The PDK used here is ASAP7 with modified .lib files: the timing, capacitance and power values were changed, while the .lef, .gds and wire RC files are unchanged. All results below are for the modified .lib, and differ from what the original PDK gives.

==> src/rtl/uart_pkg.sv <==
// Shared UART definitions: parity modes, receiver state encoding and baud divider helper.
package uart_pkg;

    localparam int unsigned PAR_NONE = 0;
    localparam int unsigned PAR_ODD  = 1;
    localparam int unsigned PAR_EVEN = 2;

    typedef enum logic [2:0] {
        ST_IDLE      = 3'd0,
        ST_START     = 3'd1,
        ST_DATA      = 3'd2,
        ST_PARITY    = 3'd3,
        ST_STOP      = 3'd4,
        ST_WAIT_HIGH = 3'd5
    } rx_state_e;

    // Clocks per oversample tick; never below 1 so the counter stays legal.
    function automatic int unsigned calc_div(input int unsigned clk_freq,
                                             input int unsigned baud,
                                             input int unsigned os);
        int unsigned d;
        d = clk_freq / (baud * os);
        return (d == 0) ? 1 : d;
    endfunction

endpackage

==> src/rtl/uart_baud_gen.sv <==
// Free-running oversample tick generator; tick is high while the divider sits at DIV-1.
module uart_baud_gen
    import uart_pkg::*;
#(
    parameter int unsigned CLK_FREQ   = 50000000,
    parameter int unsigned BAUDRATE   = 115200,
    parameter int unsigned OVERSAMPLE = 16
) (
    input  logic clk,
    input  logic reset,
    output logic tick
);

    localparam int unsigned DIV   = calc_div(CLK_FREQ, BAUDRATE, OVERSAMPLE);
    localparam int unsigned CNT_W = (DIV > 1) ? $clog2(DIV) : 1;
    localparam logic [CNT_W-1:0] CNT_MAX = CNT_W'(DIV - 1);

    logic [CNT_W-1:0] cnt_q;
    logic [CNT_W-1:0] cnt_d;
    logic             tick_q;

    assign cnt_d = (cnt_q == CNT_MAX) ? '0 : cnt_q + CNT_W'(1);

    // tick_q is registered from cnt_d so it is high exactly when cnt_q == DIV-1
    always_ff @(posedge clk) begin
        if (!reset) begin
            cnt_q  <= '0;
            tick_q <= (CNT_MAX == '0);
        end else begin
            cnt_q  <= cnt_d;
            tick_q <= (cnt_d == CNT_MAX);
        end
    end

    assign tick = tick_q;

endmodule

==> src/rtl/uart_rx_cfg.sv <==
// Configurable UART receiver: 2-flop synchroniser, 3-sample majority voting,
// parity/framing/break/overrun status and a valid/ready holding register.
module uart_rx_cfg
    import uart_pkg::*;
#(
    parameter int unsigned CLK_FREQ   = 50000000,
    parameter int unsigned BAUDRATE   = 115200,
    parameter int unsigned OVERSAMPLE = 16,
    parameter int unsigned DATA_BITS  = 8,
    parameter int unsigned PARITY     = 0,
    parameter int unsigned STOP_BITS  = 1
) (
    input  logic                 clk,
    input  logic                 reset,
    input  logic                 rx,
    output logic [DATA_BITS-1:0] rx_data,
    output logic                 rx_valid,
    input  logic                 rx_ready,
    output logic                 parity_err,
    output logic                 frame_err,
    output logic                 break_det,
    output logic                 overrun
);

    localparam int unsigned OS_W  = $clog2(OVERSAMPLE);
    localparam int unsigned IDX_W = $clog2(DATA_BITS + 1);
    localparam int unsigned MID   = OVERSAMPLE / 2;

    localparam logic [OS_W-1:0]  OS_SM1  = OS_W'(MID - 1);
    localparam logic [OS_W-1:0]  OS_SM   = OS_W'(MID);
    localparam logic [OS_W-1:0]  OS_SP1  = OS_W'(MID + 1);
    localparam logic [OS_W-1:0]  OS_LAST = OS_W'(OVERSAMPLE - 1);
    localparam logic [IDX_W-1:0] IDX_END = IDX_W'(DATA_BITS);
    localparam logic             STOP_LAST = 1'(STOP_BITS - 1);

    logic tick;

    logic sync1_q;
    logic rxs_q;

    rx_state_e state_q, state_d;

    logic [OS_W-1:0]      os_cnt_q, os_cnt_d;
    logic [IDX_W-1:0]     idx_q, idx_d;
    logic [DATA_BITS-1:0] shift_q, shift_d;
    logic                 samp_a_q, samp_a_d;
    logic                 samp_b_q, samp_b_d;
    logic                 par_bit_q, par_bit_d;
    logic                 stop_idx_q, stop_idx_d;
    logic                 stop_low_q, stop_low_d;
    logic                 first_stop_q, first_stop_d;

    logic [DATA_BITS-1:0] rx_data_q;
    logic                 rx_valid_q;
    logic                 parity_err_q;
    logic                 frame_err_q;
    logic                 break_det_q;
    logic                 overrun_q;

    logic at_mid_c;
    logic at_end_c;
    logic maj_c;
    logic commit_c;
    logic first_stop_c;
    logic par_xor_c;
    logic parity_err_c;
    logic frame_err_c;
    logic break_c;

    uart_baud_gen #(
        .CLK_FREQ   (CLK_FREQ),
        .BAUDRATE   (BAUDRATE),
        .OVERSAMPLE (OVERSAMPLE)
    ) u_baud (
        .clk   (clk),
        .reset (reset),
        .tick  (tick)
    );

    // rx is asynchronous; everything downstream uses rxs_q only
    always_ff @(posedge clk) begin
        if (!reset) begin
            sync1_q <= 1'b1;
            rxs_q   <= 1'b1;
        end else begin
            sync1_q <= rx;
            rxs_q   <= sync1_q;
        end
    end

    assign at_mid_c = tick && (os_cnt_q == OS_SP1);
    assign at_end_c = tick && (os_cnt_q == OS_LAST);
    assign maj_c    = (samp_a_q & samp_b_q) | (samp_a_q & rxs_q) | (samp_b_q & rxs_q);
    assign commit_c = (state_q == ST_STOP) && at_mid_c && (stop_idx_q == STOP_LAST);

    // Frame status as seen at the commit point (last stop bit's majority is live)
    assign first_stop_c = (stop_idx_q == 1'b0) ? maj_c : first_stop_q;
    assign par_xor_c    = (^shift_q) ^ par_bit_q;
    assign frame_err_c  = stop_low_q | ~maj_c;
    assign break_c      = (shift_q == '0) && ((PARITY == PAR_NONE) || !par_bit_q) && !first_stop_c;

    always_comb begin
        parity_err_c = 1'b0;
        if (PARITY == PAR_ODD) begin
            parity_err_c = ~par_xor_c;
        end else if (PARITY == PAR_EVEN) begin
            parity_err_c = par_xor_c;
        end
    end

    always_ff @(posedge clk) begin
        if (!reset) begin
            state_q <= ST_IDLE;
        end else begin
            state_q <= state_d;
        end
    end

    always_comb begin
        state_d = state_q;
        unique case (state_q)
            ST_IDLE: begin
                if (!rxs_q) state_d = ST_START;
            end
            ST_START: begin
                if (at_mid_c && maj_c) state_d = ST_IDLE;
                else if (at_end_c)     state_d = ST_DATA;
            end
            ST_DATA: begin
                if (at_end_c && (idx_q == IDX_END)) begin
                    state_d = (PARITY != PAR_NONE) ? ST_PARITY : ST_STOP;
                end
            end
            ST_PARITY: begin
                if (at_end_c) state_d = ST_STOP;
            end
            ST_STOP: begin
                if (commit_c) state_d = maj_c ? ST_IDLE : ST_WAIT_HIGH;
            end
            ST_WAIT_HIGH: begin
                if (rxs_q) state_d = ST_IDLE;
            end
            default: state_d = ST_IDLE;
        endcase
    end

    // Bit timing, sampling and frame datapath
    always_comb begin
        os_cnt_d     = os_cnt_q;
        idx_d        = idx_q;
        shift_d      = shift_q;
        samp_a_d     = samp_a_q;
        samp_b_d     = samp_b_q;
        par_bit_d    = par_bit_q;
        stop_idx_d   = stop_idx_q;
        stop_low_d   = stop_low_q;
        first_stop_d = first_stop_q;

        if (tick) begin
            if (os_cnt_q == OS_SM1) samp_a_d = rxs_q;
            if (os_cnt_q == OS_SM)  samp_b_d = rxs_q;
            os_cnt_d = (os_cnt_q == OS_LAST) ? '0 : os_cnt_q + OS_W'(1);
        end

        case (state_q)
            ST_IDLE: begin
                os_cnt_d   = '0;
                idx_d      = '0;
                stop_idx_d = 1'b0;
                stop_low_d = 1'b0;
            end
            ST_DATA: begin
                if (at_mid_c) begin
                    shift_d = {maj_c, shift_q[DATA_BITS-1:1]};
                    idx_d   = idx_q + IDX_W'(1);
                end
            end
            ST_PARITY: begin
                if (at_mid_c) par_bit_d = maj_c;
            end
            ST_STOP: begin
                if (at_mid_c) begin
                    if (!maj_c) stop_low_d = 1'b1;
                    if (stop_idx_q == 1'b0) first_stop_d = maj_c;
                end
                if (at_end_c) stop_idx_d = 1'b1;
            end
            default: ;
        endcase
    end

    always_ff @(posedge clk) begin
        if (!reset) begin
            os_cnt_q     <= '0;
            idx_q        <= '0;
            shift_q      <= '0;
            samp_a_q     <= 1'b1;
            samp_b_q     <= 1'b1;
            par_bit_q    <= 1'b0;
            stop_idx_q   <= 1'b0;
            stop_low_q   <= 1'b0;
            first_stop_q <= 1'b1;
        end else begin
            os_cnt_q     <= os_cnt_d;
            idx_q        <= idx_d;
            shift_q      <= shift_d;
            samp_a_q     <= samp_a_d;
            samp_b_q     <= samp_b_d;
            par_bit_q    <= par_bit_d;
            stop_idx_q   <= stop_idx_d;
            stop_low_q   <= stop_low_d;
            first_stop_q <= first_stop_d;
        end
    end

    // Holding register: a commit against an unconsumed word is dropped and flagged
    always_ff @(posedge clk) begin
        if (!reset) begin
            rx_data_q    <= '0;
            rx_valid_q   <= 1'b0;
            parity_err_q <= 1'b0;
            frame_err_q  <= 1'b0;
            break_det_q  <= 1'b0;
            overrun_q    <= 1'b0;
        end else begin
            overrun_q <= 1'b0;
            if (commit_c) begin
                if (rx_valid_q && !rx_ready) begin
                    overrun_q <= 1'b1;
                end else begin
                    rx_data_q    <= shift_q;
                    rx_valid_q   <= 1'b1;
                    parity_err_q <= parity_err_c;
                    frame_err_q  <= frame_err_c;
                    break_det_q  <= break_c;
                end
            end else if (rx_valid_q && rx_ready) begin
                rx_valid_q <= 1'b0;
            end
        end
    end

    assign rx_data    = rx_data_q;
    assign rx_valid   = rx_valid_q;
    assign parity_err = parity_err_q;
    assign frame_err  = frame_err_q;
    assign break_det  = break_det_q;
    assign overrun    = overrun_q;

endmodule
==> config.mk <==
export PLATFORM = asap7
export DESIGN_NAME = uart_rx_cfg
export DESIGN_NICKNAME = d
export VERILOG_FILES = /design/src/rtl/uart_pkg.sv /design/src/rtl/uart_baud_gen.sv /design/src/rtl/uart_rx_cfg.sv
export SDC_FILE = /design/constraint.sdc
export NUM_CORES = 1
export LEC_CHECK = 0
export BC_NLDM_LIB_FILES = /design/modified/asap7sc7p5t_AO_RVT_FF_nldm_211120.lib /design/modified/asap7sc7p5t_INVBUF_RVT_FF_nldm_220122.lib /design/modified/asap7sc7p5t_OA_RVT_FF_nldm_211120.lib /design/modified/asap7sc7p5t_SIMPLE_RVT_FF_nldm_211120.lib /design/modified/asap7sc7p5t_SEQ_RVT_FF_nldm_220123.lib
export BUFFER_PORTS_ARGS = -buffer_cell BUFx2_ASAP7_75t_R
export CAP_MARGIN = 20
export CORE_UTILIZATION = 64
export CORNER = BC
export DETAILED_ROUTE_END_ITERATION = 6
export PLACE_DENSITY = 0.86
export RECOVER_POWER = 50
export REMOVE_ABC_BUFFERS = 1
export SKIP_LAST_GASP = 1
export SLEW_MARGIN = 20
export SYNTH_ARGS = -nofsm -noshare
export SYNTH_HDL_FRONTEND = slang
export SYNTH_SLANG_ARGS = --single-unit
==> constraint.sdc <==
# times in ps, capacitances in fF
create_clock -name clk -period 430 [get_ports clk]
set_clock_uncertainty 15 [all_clocks]
set_input_delay 86 -clock clk [delete_from_list [all_inputs] [get_ports clk]]
set_output_delay 86 -clock clk [all_outputs]
set_load 0.5 [all_outputs]
==> asap7_excerpts/config.mk <==
# Some lines of asap7/config.mk
# A value set with ?= is a default, which the design's own settings replace.
export DONT_USE_CELLS          = *x1p*_ASAP7* *xp*_ASAP7*
export DONT_USE_CELLS          += SDF* ICG*
export IO_PLACER_H             ?= M4
export IO_PLACER_V             ?= M5
export MIN_ROUTING_LAYER       ?= M2
export MIN_CLK_ROUTING_LAYER   ?= M4
export MAX_ROUTING_LAYER       ?= M7
==> asap7_excerpts/tech.lef <==
# Some lines of asap7/lef/asap7_tech_1x_201209.lef
LAYER M1
  TYPE ROUTING ;
  DIRECTION VERTICAL ;
  PITCH 0.036 ;
  WIDTH 0.018 ;
END M1
LAYER M2
  TYPE ROUTING ;
  DIRECTION HORIZONTAL ;
  WIDTH 0.018 ;
  PITCH 0.045 0.036 ;
END M2
LAYER M3
  TYPE ROUTING ;
  DIRECTION VERTICAL ;
  PITCH 0.036 ;
  WIDTH 0.018 ;
END M3
LAYER M4
  TYPE ROUTING ;
  DIRECTION HORIZONTAL ;
  PITCH 0.048 ;
  WIDTH 0.024 ;
END M4
LAYER M5
  TYPE ROUTING ;
  DIRECTION VERTICAL ;
  PITCH 0.048 ;
  WIDTH 0.024 ;
END M5
LAYER M6
  TYPE ROUTING ;
  DIRECTION HORIZONTAL ;
  PITCH 0.064 ;
  WIDTH 0.032 ;
END M6
LAYER M7
  TYPE ROUTING ;
  DIRECTION VERTICAL ;
  PITCH 0.064 ;
  WIDTH 0.032 ;
  TYPE ROUTING ;
  DIRECTION VERTICAL ;
END M7
# Some lines of asap7/lef/asap7sc7p5t_28_R_1x_220121a.lef
SITE asap7sc7p5t
  CLASS CORE ;
  SIZE 0.054 BY 0.270 ;
END asap7sc7p5t
==> asap7_excerpts/setRC.tcl <==
# Some lines of asap7/setRC.tcl
# kohm/um and fF/um, for estimates until the routed wires are extracted.
set_layer_rc -layer M2 -resistance 4.62311E-02 -capacitance 1.84542E-01
set_layer_rc -layer M3 -resistance 3.63251E-02 -capacitance 1.53955E-01
set_layer_rc -layer M4 -resistance 2.03083E-02 -capacitance 1.89434E-01
set_layer_rc -layer M5 -resistance 1.93005E-02 -capacitance 1.71593E-01
set_layer_rc -layer M6 -resistance 1.18619E-02 -capacitance 1.76146E-01
set_layer_rc -layer M7 -resistance 1.25311E-02 -capacitance 1.47030E-01
set_wire_rc -signal -resistance 3.23151E-02 -capacitance 1.73323E-01
set_wire_rc -clock -resistance 5.13971E-02 -capacitance 1.44549E-01
==> asap7_excerpts/modified/cells.lib <==
/* modified .lib: these are not the original PDK's values */
/* An excerpt, not the whole library; the values are the modified ones that the flow read. It holds,
   for a selection of cell families, the type with the most total area after synthesis (run 1). Some
   cells of the worst setup path after layout (run 1) are included. Some of that path's arcs have
   their delay table, with only the index points near the path's slews and loads. Further tables are
   examples, with their first few index points only. Units and nominal conditions, the same in each
   file, are given once. Everything else is left out. */
/* /design/modified/asap7sc7p5t_AO_RVT_FF_nldm_211120.lib (modified) */
library (asap7sc7p5t_AO_RVT_FF_nldm_211120) {
  delay_model : table_lookup;
  capacitive_load_unit (1,ff);
  leakage_power_unit : "1pW";
  time_unit : "1ps";
  voltage_unit : "1V";
  nom_voltage : 0.77;
  lu_table_template (delay_template_7x7_x1) {
    variable_1 : input_net_transition;
    variable_2 : total_output_net_capacitance;
  }
  cell (AO21x1_ASAP7_75t_R) {
    area : 0.08748;
    leakage_power () {
      value : 82.0151;
    }
    pin (Y) {
      direction : output;
      function : "(A1 * A2) + (B)";
      max_capacitance : 46.08;
      timing () {
        related_pin : "A1";
        timing_sense : positive_unate;
        timing_type : combinational;
        cell_rise (delay_template_7x7_x1) {
          index_1 ("5, 10, 20");
          index_2 ("0.72, 1.44");
          values ( \
            "8.4908, 10.0572", \
            "9.09537, 10.6643", \
            "10.0964, 11.694" \
          );
        }
      }
    }
    pin (A1) {
      direction : input;
      capacitance : 0.644808;
    }
    pin (A2) {
      direction : input;
      capacitance : 0.65954;
    }
    pin (B) {
      direction : input;
      capacitance : 0.659842;
    }
  }
}
/* /design/modified/asap7sc7p5t_INVBUF_RVT_FF_nldm_220122.lib (modified) */
library (asap7sc7p5t_INVBUF_RVT_FF_nldm_211120) {
  lu_table_template (delay_template_7x7_x1) {
    variable_1 : input_net_transition;
    variable_2 : total_output_net_capacitance;
  }
  cell (BUFx2_ASAP7_75t_R) {
    area : 0.0729;
    leakage_power () {
      value : 109.593;
    }
    pin (Y) {
      direction : output;
      function : "A";
      max_capacitance : 92.16;
      timing () {
        related_pin : "A";
        timing_sense : positive_unate;
        timing_type : combinational;
        cell_rise (delay_template_7x7_x1) {
          index_1 ("5, 10, 20");
          index_2 ("1.44, 2.88, 5.76");
          values ( \
            "8.21312, 9.69331, 12.318", \
            "9.2, 10.6764, 13.3027", \
            "10.9489, 12.4161, 15.0358" \
          );
        }
      }
    }
    pin (A) {
      direction : input;
      capacitance : 0.813629;
    }
  }
  cell (INVx1_ASAP7_75t_R) {
    area : 0.04374;
    leakage_power () {
      value : 23.8098;
    }
    pin (Y) {
      direction : output;
      function : "!A";
      max_capacitance : 46.08;
      timing () {
        related_pin : "A";
        timing_sense : negative_unate;
        timing_type : combinational;
        cell_rise (delay_template_7x7_x1) {
          index_1 ("5, 10, 20");
          index_2 ("0.72, 1.44");
          values ( \
            "5.0451, 6.96343", \
            "6.48081, 8.59696", \
            "8.51261, 11.3235" \
          );
        }
      }
    }
    pin (A) {
      direction : input;
      capacitance : 0.786273;
    }
  }
}
/* /design/modified/asap7sc7p5t_OA_RVT_FF_nldm_211120.lib (modified) */
library (asap7sc7p5t_OA_RVT_FF_nldm_211120) {
  lu_table_template (delay_template_7x7_x1) {
    variable_1 : input_net_transition;
    variable_2 : total_output_net_capacitance;
  }
  power_lut_template (power_template_7x7_x1) {
    variable_1 : input_transition_time;
    variable_2 : total_output_net_capacitance;
  }
  cell (OA211x2_ASAP7_75t_R) {
    area : 0.11664;
    leakage_power () {
      value : 156.015;
    }
    pin (Y) {
      direction : output;
      function : "(A1 * B * C) + (A2 * B * C)";
      max_capacitance : 92.16;
      internal_power () {
        related_pin : "C";
        when : "(!A1 * A2 * B)";
        rise_power (power_template_7x7_x1) {
          index_1 ("5, 10");
          index_2 ("1.44, 2.88");
          values ( \
            "0.391831, 0.402074", \
            "0.388197, 0.398094" \
          );
        }
      }
    }
    pin (A1) {
      direction : input;
      capacitance : 0.568224;
    }
    pin (A2) {
      direction : input;
      capacitance : 0.59894;
    }
    pin (B) {
      direction : input;
      capacitance : 0.458868;
    }
    pin (C) {
      direction : input;
      capacitance : 0.469624;
    }
  }
  cell (OA21x2_ASAP7_75t_R) {
    area : 0.10206;
    pin (Y) {
      direction : output;
      function : "(A1 * B) + (A2 * B)";
      max_capacitance : 92.16;
      timing () {
        related_pin : "A2";
        timing_sense : positive_unate;
        timing_type : combinational;
        cell_rise (delay_template_7x7_x1) {
          index_1 ("10, 20, 40");
          index_2 ("1.44, 2.88");
          values ( \
            "11.117, 12.8182", \
            "12.9436, 14.6403", \
            "15.4426, 17.1836" \
          );
        }
      }
    }
    pin (A1) {
      direction : input;
      capacitance : 0.649275;
    }
    pin (A2) {
      direction : input;
      capacitance : 0.680915;
    }
    pin (B) {
      direction : input;
      capacitance : 0.668137;
    }
  }
}
/* /design/modified/asap7sc7p5t_SIMPLE_RVT_FF_nldm_211120.lib (modified) */
library (asap7sc7p5t_SIMPLE_RVT_FF_nldm_250407) {
  lu_table_template (delay_template_7x7) {
    variable_1 : input_net_transition;
    variable_2 : total_output_net_capacitance;
  }
  power_lut_template (power_template_7x7) {
    variable_1 : input_transition_time;
    variable_2 : total_output_net_capacitance;
  }
  cell (AND3x1_ASAP7_75t_R) {
    area : 0.08748;
    cell_leakage_power : 78.0236;
    leakage_power () {
      value : 78.0236;
    }
    pin (Y) {
      direction : output;
      function : "(A * B * C)";
      max_capacitance : 46.08;
    }
    pin (A) {
      direction : input;
      capacitance : 0.659855;
    }
    pin (B) {
      direction : input;
      capacitance : 0.618571;
    }
    pin (C) {
      direction : input;
      capacitance : 0.651871;
    }
  }
  cell (AND4x2_ASAP7_75t_R) {
    area : 0.11664;
    pin (Y) {
      direction : output;
      function : "(A * B * C * D)";
      max_capacitance : 92.16;
      timing () {
        related_pin : "C";
        timing_sense : positive_unate;
        timing_type : combinational;
        cell_rise (delay_template_7x7) {
          index_1 ("20, 40, 80");
          index_2 ("11.52, 23.04");
          values ( \
            "47.6143, 64.317", \
            "50.4495, 67.1974", \
            "55.0213, 71.9431" \
          );
        }
      }
    }
    pin (A) {
      direction : input;
      capacitance : 0.663416;
    }
    pin (B) {
      direction : input;
      capacitance : 0.619778;
    }
    pin (C) {
      direction : input;
      capacitance : 0.617481;
    }
    pin (D) {
      direction : input;
      capacitance : 0.635389;
    }
  }
  cell (MAJx2_ASAP7_75t_R) {
    area : 0.13122;
    cell_leakage_power : 153.564;
    leakage_power () {
      value : 153.564;
    }
    pin (Y) {
      direction : output;
      function : "(A * B) + (A * C) + (B * C)";
      max_capacitance : 92.16;
      timing () {
        related_pin : "A";
        timing_sense : positive_unate;
        timing_type : combinational;
        cell_rise (delay_template_7x7) {
          index_1 ("5, 10");
          index_2 ("1.44, 2.88");
          values ( \
            "14.5688, 16.8228", \
            "15.835, 18.0856" \
          );
        }
      }
    }
    pin (A) {
      direction : input;
      capacitance : 0.640286;
    }
    pin (B) {
      direction : input;
      capacitance : 1.21318;
    }
    pin (C) {
      direction : input;
      capacitance : 1.04475;
    }
  }
  cell (NAND2x1_ASAP7_75t_R) {
    area : 0.08748;
    cell_leakage_power : 109.534;
    leakage_power () {
      value : 109.534;
    }
    pin (Y) {
      direction : output;
      function : "(!A) + (!B)";
      max_capacitance : 46.08;
      timing () {
        related_pin : "A";
        timing_sense : negative_unate;
        timing_type : combinational;
        cell_rise (delay_template_7x7) {
          index_1 ("5, 10, 20");
          index_2 ("0.72, 1.44, 2.88");
          values ( \
            "7.28964, 9.17177, 12.8303", \
            "8.83034, 10.7237, 14.4072", \
            "11.5566, 13.8094, 17.6382" \
          );
        }
      }
      internal_power () {
        related_pin : "B";
        rise_power (power_template_7x7) {
          index_1 ("5, 10");
          index_2 ("0.72, 1.44");
          values ( \
            "0.303021, 0.3313", \
            "0.276373, 0.300908" \
          );
        }
      }
    }
    pin (A) {
      direction : input;
      capacitance : 1.45662;
    }
    pin (B) {
      direction : input;
      capacitance : 1.45874;
    }
  }
  cell (NOR2x1_ASAP7_75t_R) {
    area : 0.08748;
    cell_leakage_power : 55.0475;
    leakage_power () {
      value : 55.0475;
    }
    pin (Y) {
      direction : output;
      function : "(!A * !B)";
      max_capacitance : 46.08;
    }
    pin (A) {
      direction : input;
      capacitance : 1.49253;
    }
    pin (B) {
      direction : input;
      capacitance : 1.51274;
    }
  }
  cell (NOR3x1_ASAP7_75t_R) {
    area : 0.16038;
    pin (Y) {
      direction : output;
      function : "(!A * !B * !C)";
      max_capacitance : 46.08;
      timing () {
        related_pin : "C";
        timing_sense : negative_unate;
        timing_type : combinational;
        cell_rise (delay_template_7x7) {
          index_1 ("10, 20");
          index_2 ("5.76, 11.52, 23.04, 46.08");
          values ( \
            "19.1859, 31.5959, 56.3748, 105.903", \
            "20.8046, 33.2412, 58.0251, 107.565" \
          );
        }
      }
    }
    pin (A) {
      direction : input;
      capacitance : 1.96627;
    }
    pin (B) {
      direction : input;
      capacitance : 1.91319;
    }
    pin (C) {
      direction : input;
      capacitance : 1.85936;
    }
  }
  cell (OR2x4_ASAP7_75t_R) {
    area : 0.11664;
    pin (Y) {
      direction : output;
      function : "(A) + (B)";
      max_capacitance : 184.32;
      timing () {
        related_pin : "B";
        timing_sense : positive_unate;
        timing_type : combinational;
        cell_fall (delay_template_7x7) {
          index_1 ("20, 40, 80");
          index_2 ("2.88, 5.76");
          values ( \
            "22.3153, 24.6341", \
            "27.1556, 29.4761", \
            "34.14, 36.5853" \
          );
        }
      }
    }
    pin (A) {
      direction : input;
      capacitance : 0.573016;
    }
    pin (B) {
      direction : input;
      capacitance : 0.571923;
    }
  }
  cell (OR3x1_ASAP7_75t_R) {
    area : 0.08748;
    cell_leakage_power : 53.877;
    leakage_power () {
      value : 53.877;
    }
    pin (Y) {
      direction : output;
      function : "(A) + (B) + (C)";
      max_capacitance : 46.08;
    }
    pin (A) {
      direction : input;
      capacitance : 0.653695;
    }
    pin (B) {
      direction : input;
      capacitance : 0.613187;
    }
    pin (C) {
      direction : input;
      capacitance : 0.646268;
    }
  }
  cell (TIELOx1_ASAP7_75t_R) {
    area : 0.04374;
    cell_leakage_power : 1.59875;
    leakage_power () {
      value : 1.59875;
    }
    pin (L) {
      direction : output;
      function : "0";
    }
  }
  cell (XOR2x2_ASAP7_75t_R) {
    area : 0.16038;
    cell_leakage_power : 160.874;
    leakage_power () {
      value : 160.874;
    }
    pin (Y) {
      direction : output;
      function : "(A * !B) + (!A * B)";
      max_capacitance : 92.16;
      timing () {
        related_pin : "A";
        timing_sense : non_unate;
        timing_type : combinational;
        cell_rise (delay_template_7x7) {
          index_1 ("5, 10, 20");
          index_2 ("1.44, 2.88, 5.76");
          values ( \
            "24.175, 26.8806, 31.4864", \
            "25.7107, 28.4206, 33.0254", \
            "28.3813, 31.0935, 35.7012" \
          );
        }
      }
    }
    pin (A) {
      direction : input;
      capacitance : 1.16512;
    }
    pin (B) {
      direction : input;
      capacitance : 1.26564;
    }
  }
}
/* /design/modified/asap7sc7p5t_SEQ_RVT_FF_nldm_220123.lib (modified) */
library (asap7sc7p5t_SEQ_RVT_FF_nldm_220123) {
  lu_table_template (delay_template_7x7) {
    variable_1 : input_net_transition;
    variable_2 : total_output_net_capacitance;
  }
  power_lut_template (passive_power_template_7x1) {
    variable_1 : input_transition_time;
  }
  cell (DFFHQNx1_ASAP7_75t_R) {
    area : 0.2916;
    leakage_power () {
      value : 215.498;
    }
    pin (QN) {
      direction : output;
      function : "IQN";
      max_capacitance : 46.08;
      timing () {
        related_pin : "CLK";
        timing_sense : non_unate;
        timing_type : rising_edge;
        cell_fall (delay_template_7x7) {
          index_1 ("10, 20");
          index_2 ("2.88, 5.76");
          values ( \
            "46.5426, 56.1103", \
            "49.4693, 59.0401" \
          );
        }
      }
    }
    pin (CLK) {
      direction : input;
      capacitance : 0.50113;
      internal_power () {
        when : "(!D * !QN)";
        fall_power (passive_power_template_7x1) {
          index_1 ("5, 10");
          values ( \
            "0.956219, 0.9485" \
          );
        }
      }
    }
    pin (D) {
      direction : input;
      capacitance : 0.596496;
    }
    ff (IQN,IQNN) {
      clocked_on : "CLK";
      next_state : "!D";
    }
  }
}
# results with the modified .lib
# The excerpt's cells in the synthesized netlist (run 1)
synth_cell_usage:
  columns: ["lib_cell", "n", "total_area_um2"]
  rows:
  - ["DFFHQNx1", 44, 12.830]
  - ["OA211x2", 22, 2.566]
  - ["NAND2x1", 22, 1.925]
  - ["INVx1", 39, 1.706]
  - ["AND3x1", 15, 1.312]
  - ["AO21x1", 14, 1.225]
  - ["OA21x2", 11, 1.123]
  - ["NOR2x1", 8, 0.700]
  - ["OR3x1", 8, 0.700]
  - ["BUFx2", 9, 0.656]
  - ["AND4x2", 2, 0.233]
  - ["NOR3x1", 1, 0.160]
  - ["XOR2x2", 1, 0.160]
  - ["MAJx2", 1, 0.131]
  - ["TIELOx1", 1, 0.044]
  - ["other types (14)", 39, 4.447]
  - ["all cells", 237, 29.918]

# Cell delays on the worst setup path of the routed design (run 1)
# Loads are pin plus wire capacitance. Wire resistance can move a delay away from a plain table lookup.
layout_launch:
  path_kind: "register to register"
  launch_clock_arrival_ps: 25.3
layout_path_arcs:
  columns: ["lib_cell", "arc", "edge_in_out", "wire_delay_in_ps", "input_transition_ps", "load_fF", "cell_delay_ps"]
  rows:
  - ["DFFHQNx1", "CLK->QN", "rise->fall", 0.0, 16.5, 4.13, 52.4]
  - ["OR2x4", "B->Y", "fall->fall", 0.5, 34.6, 4.26, 26.9]
  - ["NOR3x1", "C->Y", "fall->rise", 0.3, 10.7, 12.83, 33.6]
  - ["AND4x2", "C->Y", "rise->rise", 2.3, 72.5, 22.61, 68.0]
  - ["AND4x1", "A->Y", "rise->rise", 4.6, 84.0, 0.71, 33.8]
  - ["OA21x2", "A2->Y", "rise->rise", 0.0, 11.7, 0.64, 10.5]
layout_capture:
  t_arrival_ps: 258.2
  required_time_ps: 434.5
  slack_ps: 176.3

# results with the modified .lib
==> results of run 1 <==
[cells in the mapped netlist (all sizes together)]
cell type / n / area share (%)
AO21: 14 / 4.1
OR5: 2 / 0.78
OR2: 6 / 2.0
NAND2: 22 / 6.4
NOR2: 8 / 2.3
AO22: 1 / 0.44
OR4: 6 / 2.1
NAND3: 1 / 0.54
OR3: 8 / 2.3
NOR3: 2 / 1.5
OAI21: 5 / 1.9
XOR2: 1 / 0.54
INV: 39 / 5.7
AND4: 8 / 2.8
AND5: 1 / 0.39
BUF: 11 / 3.2
MAJ: 1 / 0.44
TIELO: 1 / 0.15
AND3: 15 / 4.4
DFFHQN: 44 / 43
OA21: 11 / 3.8
AOI21: 3 / 1.2
OA211: 22 / 8.6
AND2: 5 / 1.5
[sequential cells by signal, indices dropped and copies added (netlist names), 3 cells and up]
signal / cells
state_q: 3
os_cnt_q: 4
rx_data: 8
u_baud.cnt_q: 5
shift_q: 8
idx_q: 4
[metrics by stage]
stage,utilization [%],cell area [sq um],power [W],hold WS (ps)
floorplan,-,29.0,0.000297,18.3
finish,69.7,32.0,0.000410,19.2
global route,69.7,32.0,0.000418,19.9
global placement,68.6,31.5,0.000306,19.2
detailed placement,68.6,31.5,0.000306,19.3
CTS,70.2,32.2,0.000410,19.6
[how the worst min path moves through the flow]
stage          slack [ps]    start    end  cells after the start
3_5_place_dp           19  sync1_q  rxs_q                      1
6_report               19  sync1_q  rxs_q                      1
5_1_grt                20  sync1_q  rxs_q                      1
2_1_floorplan          18  sync1_q  rxs_q                      1
3_3_place_gp           19  sync1_q  rxs_q                      1
4_1_cts                20  sync1_q  rxs_q                      1
[worst max-delay path: stages (launching register included)]
cell and delay [ps]:
DFFHQNx1_ASAP7_75t_R 52, OR2x4_ASAP7_75t_R 27, NOR3x1_ASAP7_75t_R 34, AND4x2_ASAP7_75t_R 68, AND4x1_ASAP7_75t_R 34, OA21x2_ASAP7_75t_R 10
[layer usage]
layer	vias up	GRT usage, %	wire length, um
M7	-	0	0
M6	0	0	0
M5	0	1.95	8
M4	12	2.93	36
M3	73	13.7	204
M2	1013	15.8	169
M1	823	-	-
[cells by family (layout without fill, tap and decap cells)]
family	count (synthesis)	in the layout
AOI/OAI and AO/OA	56	56
other	1	1
and+or+nand+nor	84	84
adders and majority gates	1	1
buffers and inverters	50	62
DFF	44	44
xor gates and xnor gates	1	1
[power groups by stage]
stage	registers, W	logic, W	clock network, W
2_1_floorplan	0.000229	0.0000680	0
6_report	0.000222	0.0000763	0.000112
5_1_grt	0.000223	0.0000792	0.000116
3_5_place_dp	0.000230	0.0000760	0
3_3_place_gp	0.000230	0.0000758	0
4_1_cts	0.000222	0.0000761	0.000112
[cell type report]
type	count	area (sq um)	share of cell area, %
multi-input cells	142	14.2	44.3
flip-flops and latches	44	12.8	40.1
inverters	39	1.71	5.33
repair buffers	15	1.09	3.41
clock buffers	6	0.598	1.87
tie cells	1	0.0437	0.137
clock inverters	2	0.102	0.319
well taps	50	1.46	4.55
==> results.ini, run 1 <==
[place]
hpwl_um = 305
post-place-cells = 291
io_buffers = 15
globalplace.congestion = 0.504
place_worst_setup_slack_ps = 185

[timing]
final_critical_path_setup_slack_ps = 176
layout_worst_path_cycle_share_pct = 59.0
max_freq_mhz = 3940
maxSlewViolCount = 0
hold_violations = 0
worst-slew-pin-transition_ps = 84.2
timing.slew.headroom_pct = 73.7
grt_setup_unrepaired = false
final_critical_path_required_period_ps = 254
finalSetupViolCount = 0
fin_setup_tns_ps = 0

[pwr]
part_of_the_total_power_dissipated_in_the_clock_network_pct = 27.2
p_per_area_mw_per_mm2 = 12800
irDropWorstVdd_mv = 3.02
fraction_of_power_consumed_by_combinational_cells_pct = 18.6
sequentialPowerShare_pct = 54.2
leakage_nw = 26.6
netSwitchingFraction_pct = 24.5
internal_power_w = 0.000309
switchingPower_w = 0.000101

[critical_path]
path_max_fanout = 20
critPathCapture = break_det
cp-end-kind = flip-flop
r2r_slack_ps = 176
reg2reg_to = break_det
setup.worst_path.start_class = flip-flop
timing.reg2reg.worst_path_depth = 5
worst-endpoint-required_ps = 434
arrival_worst_endpoint_ps = 258
crit-reg2reg-launch = u_baud.tick
start_point_of_the_critical_path = u_baud.tick
timing.setup.critical_path_class = flip-flop to flip-flop

[global_routing]
gr-usage-all-layers_pct = 7.05
grt-ovfl-total = 0
maximum_number_of_pins_on_one_net_before_global_route_repair = 35
grt_pass1_wl_um = 711
grt_pass1_vias = 1700

[routing]
total_vias_in_the_final_route = 1921
drt-pass1-iter-count = 4
number_of_design_rule_violations_left_after_detail_routing = 0
route.detailed.vias_per_inst = 6.42
finalWirelength_um = 419
final_antenna_net_count = 0
wire_per_inst_um = 1.40
dr.first_iter.drc_count = 36

[floorplan]
die_span_in_y_um = 8.84
fp.dieArea_sq_um = 78.1
design.portCount = 17
die_width_um = 8.84
initial_standard_cell_utilization_of_the_core_pct = 65.1
floorplan.core_area_sq_um = 45.9
number_of_core_rows = 25

[hold_path]
hold_path_class = flip-flop to flip-flop

[cts]
cts_buffers = 5
cts_post_setup_buffers_inserted = 0
cts.reportedPaths.clkPinSlew_ps = 19
cts_resized = 0
htreeDepth = 2
tritoncts = built
cts_buffer_depth = 2
clkLatencyLatePin_ps = 27
clock-root-buffer = BUFx2_ASAP7_75t_R
ctsHoldBuffers = 0
cts.sink_count = 44

[layout]
share_of_cells_above_drive_strength_1_pct = 28.5
diodes = 0
final-instance-count-excl-fill = 299
final.fill_count = 248
most_frequent_cells_in_the_layout = DFFHQNx1_ASAP7_75t_R (44), INVx1_ASAP7_75t_R (40), NAND2x1_ASAP7_75t_R (22), OA211x2_ASAP7_75t_R (22), BUFx2_ASAP7_75t_R (20)
finish.net_count = 252
layout_commonest_cell = DFFHQNx1_ASAP7_75t_R
area_growth_syn_to_layout_pct = 7.07

[logic_synthesis]
dominant_combinational_cell_family_by_area_after_synthesis = simple AND/OR/NAND/NOR gates
synth-compound-area-share_pct = 20.0
synthXorXnorAreaFrac_pct = 0.536
synth.ff_latch_count = 44
synth_cells = 237
synth_adder_area_share_pct = 0.439
synth.yosys.seq_area_share_pct = 42.9
synthSimpleGateAreaFrac_pct = 27.1
yosys_warnings = 1
netlist_area_sq_um = 29.9
syn-mean-instance-area_sq_um = 0.126
synthDistinctLibCells = 29

[run]
max_cap_violations = 0

[status]
status = complete, no violations

Power figures use the tool's default switching activity.
==> inputs of run 2 (changes only) <==
--- a/config.mk
+++ b/config.mk
@@ -8,10 +8,10 @@
 export BC_NLDM_LIB_FILES = /design/modified/asap7sc7p5t_AO_RVT_FF_nldm_211120.lib /design/modified/asap7sc7p5t_INVBUF_RVT_FF_nldm_220122.lib /design/modified/asap7sc7p5t_OA_RVT_FF_nldm_211120.lib /design/modified/asap7sc7p5t_SIMPLE_RVT_FF_nldm_211120.lib /design/modified/asap7sc7p5t_SEQ_RVT_FF_nldm_220123.lib
 export BUFFER_PORTS_ARGS = -buffer_cell BUFx2_ASAP7_75t_R
 export CAP_MARGIN = 20
-export CORE_UTILIZATION = 64
+export CORE_UTILIZATION = 54
 export CORNER = BC
 export DETAILED_ROUTE_END_ITERATION = 6
-export PLACE_DENSITY = 0.86
+export PLACE_DENSITY = 0.77
 export RECOVER_POWER = 50
 export REMOVE_ABC_BUFFERS = 1
 export SKIP_LAST_GASP = 1
==> constraint.sdc (replaced) <==
# times in ps, capacitances in fF
create_clock -name clk -period 225 [get_ports clk]
set_clock_uncertainty 15 [all_clocks]
set_input_delay 45 -clock clk [delete_from_list [all_inputs] [get_ports clk]]
set_output_delay 45 -clock clk [all_outputs]
set_load 0.5 [all_outputs]
# results with the modified .lib
==> results.ini, run 2 (synthesis gave the netlist of run 1 again) <==
[critical_path]
critPathSlowestCell = DFFHQNx1_ASAP7_75t_R
reg2reg_to = idx_q[2]
arrival_worst_endpoint_ps = 199
cp-end-kind = flip-flop
setup.worst_path.start_class = flip-flop
path_max_fanout = 15
critical_path.n_buffers_inverters = 1
critical_path.cell_chain = NAND2x1 -> NOR3x2 -> BUFx2 -> OA211x2 -> NAND2x1 -> AND3x1
critical-path-max-stage-delay_ps = 54
worst-endpoint-required_ps = 229
critPathMostFrequentCell = NAND2x1_ASAP7_75t_R
timing.setup.critical_path_class = flip-flop to flip-flop
crit-reg2reg-launch = os_cnt_q[1]
timing.reg2reg.worst_path_depth = 6
r2r_slack_ps = 30
critPathTopFamily = simple AND/OR/NAND/NOR gates

[place]
globalplace.congestion = 0.504
io_buffers = 15
hpwl_um = 313
dpl_cell_area_sq_um = 32.3

[cts]
cts_buffer_depth = 2
clock-root-buffer = BUFx2_ASAP7_75t_R
tritoncts = built
cts_buffers = 5
clkLatencyLatePin_ps = 27
htreeDepth = 2
cts_resized = 0
ctsHoldBuffers = 0
cts.sink_count = 44
cts.reportedPaths.clkPinSlew_ps = 19
cts_post_setup_buffers_inserted = 0

[layout]
area_growth_syn_to_layout_pct = 11.0
final.fill_count = 302
diodes = 0
finish.net_count = 259
layout_commonest_cell = DFFHQNx1_ASAP7_75t_R
post-route-util_pct = 61.6
most_frequent_cells_in_the_layout = DFFHQNx1_ASAP7_75t_R (44), INVx1_ASAP7_75t_R (39), NAND2x1_ASAP7_75t_R (22), OA211x2_ASAP7_75t_R (22), BUFx2_ASAP7_75t_R (22)
share_of_cells_above_drive_strength_1_pct = 30.5
stdcell_area_sq_um = 33.2

[floorplan]
fp.dieArea_sq_um = 89.2
number_of_core_rows = 27
design.portCount = 17
die_span_in_y_um = 9.44
floorplan.core_area_sq_um = 53.9
initial_standard_cell_utilization_of_the_core_pct = 55.5
die_width_um = 9.44

[run]
max_cap_violations = 0

[routing]
dr.first_iter.drc_count = 46
route.detailed.vias_per_inst = 6.35
finalWirelength_um = 427
number_of_design_rule_violations_left_after_detail_routing = 0
drt-pass1-iter-count = 2
final_antenna_net_count = 0
wire_per_inst_um = 1.38
total_vias_in_the_final_route = 1969

[timing]
max_freq_mhz = 5120
final_critical_path_required_period_ps = 195
finalSetupViolCount = 0
fin_setup_tns_ps = 0
hold_violations = 0
grt_setup_unrepaired = false
maxSlewViolCount = 0
timing.slew.headroom_pct = 79.4
layout_worst_path_cycle_share_pct = 86.8
worst-slew-pin-transition_ps = 66.1

[global_routing]
gr-usage-all-layers_pct = 6.31
grt-ovfl-total = 0
grt_pass1_wl_um = 733
maximum_number_of_pins_on_one_net_before_global_route_repair = 34
grt_pass1_vias = 1777

[pwr]
leakage_nw = 28.1
irDropWorstVdd_mv = 7.56
p_per_area_mw_per_mm2 = 27200

[hold_path]
hold_path_startpoint = rx
hold_path_class = input port to flip-flop
hold_path_end = sync1_q
min_delay_path_depth = 2

[status]
status = complete, no violations

[run 2: where the power goes]
group	leakage (nW)	internal [W]	switching (W)
Clock	1.14	0.000225	0.0000998
Combinational	16.8	0.0000782	0.0000820
Sequential	10.1	0.000403	0.0000153
[run 2: cell type report]
class	instances	area [sq um]	share of cell area (%)
multi-input combinational	142	14.3	43.1
sequential	44	12.8	38.6
inverter	39	1.71	5.14
timing repair buffer	22	1.68	5.05
tap	54	1.57	4.74
clock buffer	8	1.06	3.21
tie	1	0.0437	0.132
[run 2: worst max path at each step]
stage / from / endpoint / cells after the start
4_1_cts: os_cnt_q[1] / idx_q[2] / 6
3_5_place_dp: os_cnt_q[1] / idx_q[2] / 6
5_1_grt: os_cnt_q[1] / idx_q[2] / 6
6_report: os_cnt_q[1] / idx_q[2] / 6
2_1_floorplan: state_q[0] / break_det / 5
3_3_place_gp: os_cnt_q[1] / idx_q[2] / 6
[run 2: layer usage]
metal  wire length [um]  share of wire (%)  global-route usage, %
M2                  172                 40                   13.7
M3                  206                 48                   12.4
M4                   37                8.7                   2.45
M5                   11                2.6                   2.22
M6                    0                  0                      0
M7                    0                  0                      0
[run 2: worst reg2reg max path, stage delays in order, from the launching register on]
cell                  delay, ps
DFFHQNx1_ASAP7_75t_R         54
NAND2x1_ASAP7_75t_R          29
NOR3x2_ASAP7_75t_R           14
BUFx2_ASAP7_75t_R            19
OA211x2_ASAP7_75t_R          26
NAND2x1_ASAP7_75t_R          13
AND3x1_ASAP7_75t_R           18
[run 2: per-stage QoR]
step | setup WS [ps] | instances | hold WS [ps] | total power (W)
6_report | 29.6 | 310 | 6.93 | 0.000903
5_1_grt | 23.0 | 310 | 5.66 | 0.000919
4_1_cts | 34.7 | 310 | 6.78 | 0.000904
3_5_place_dp | 31.5 | 302 | 18.7 | 0.000593
3_3_place_gp | 33.5 | 302 | 18.8 | 0.000592
2_1_floorplan | -6.50 | 226 | 18.3 | 0.000567
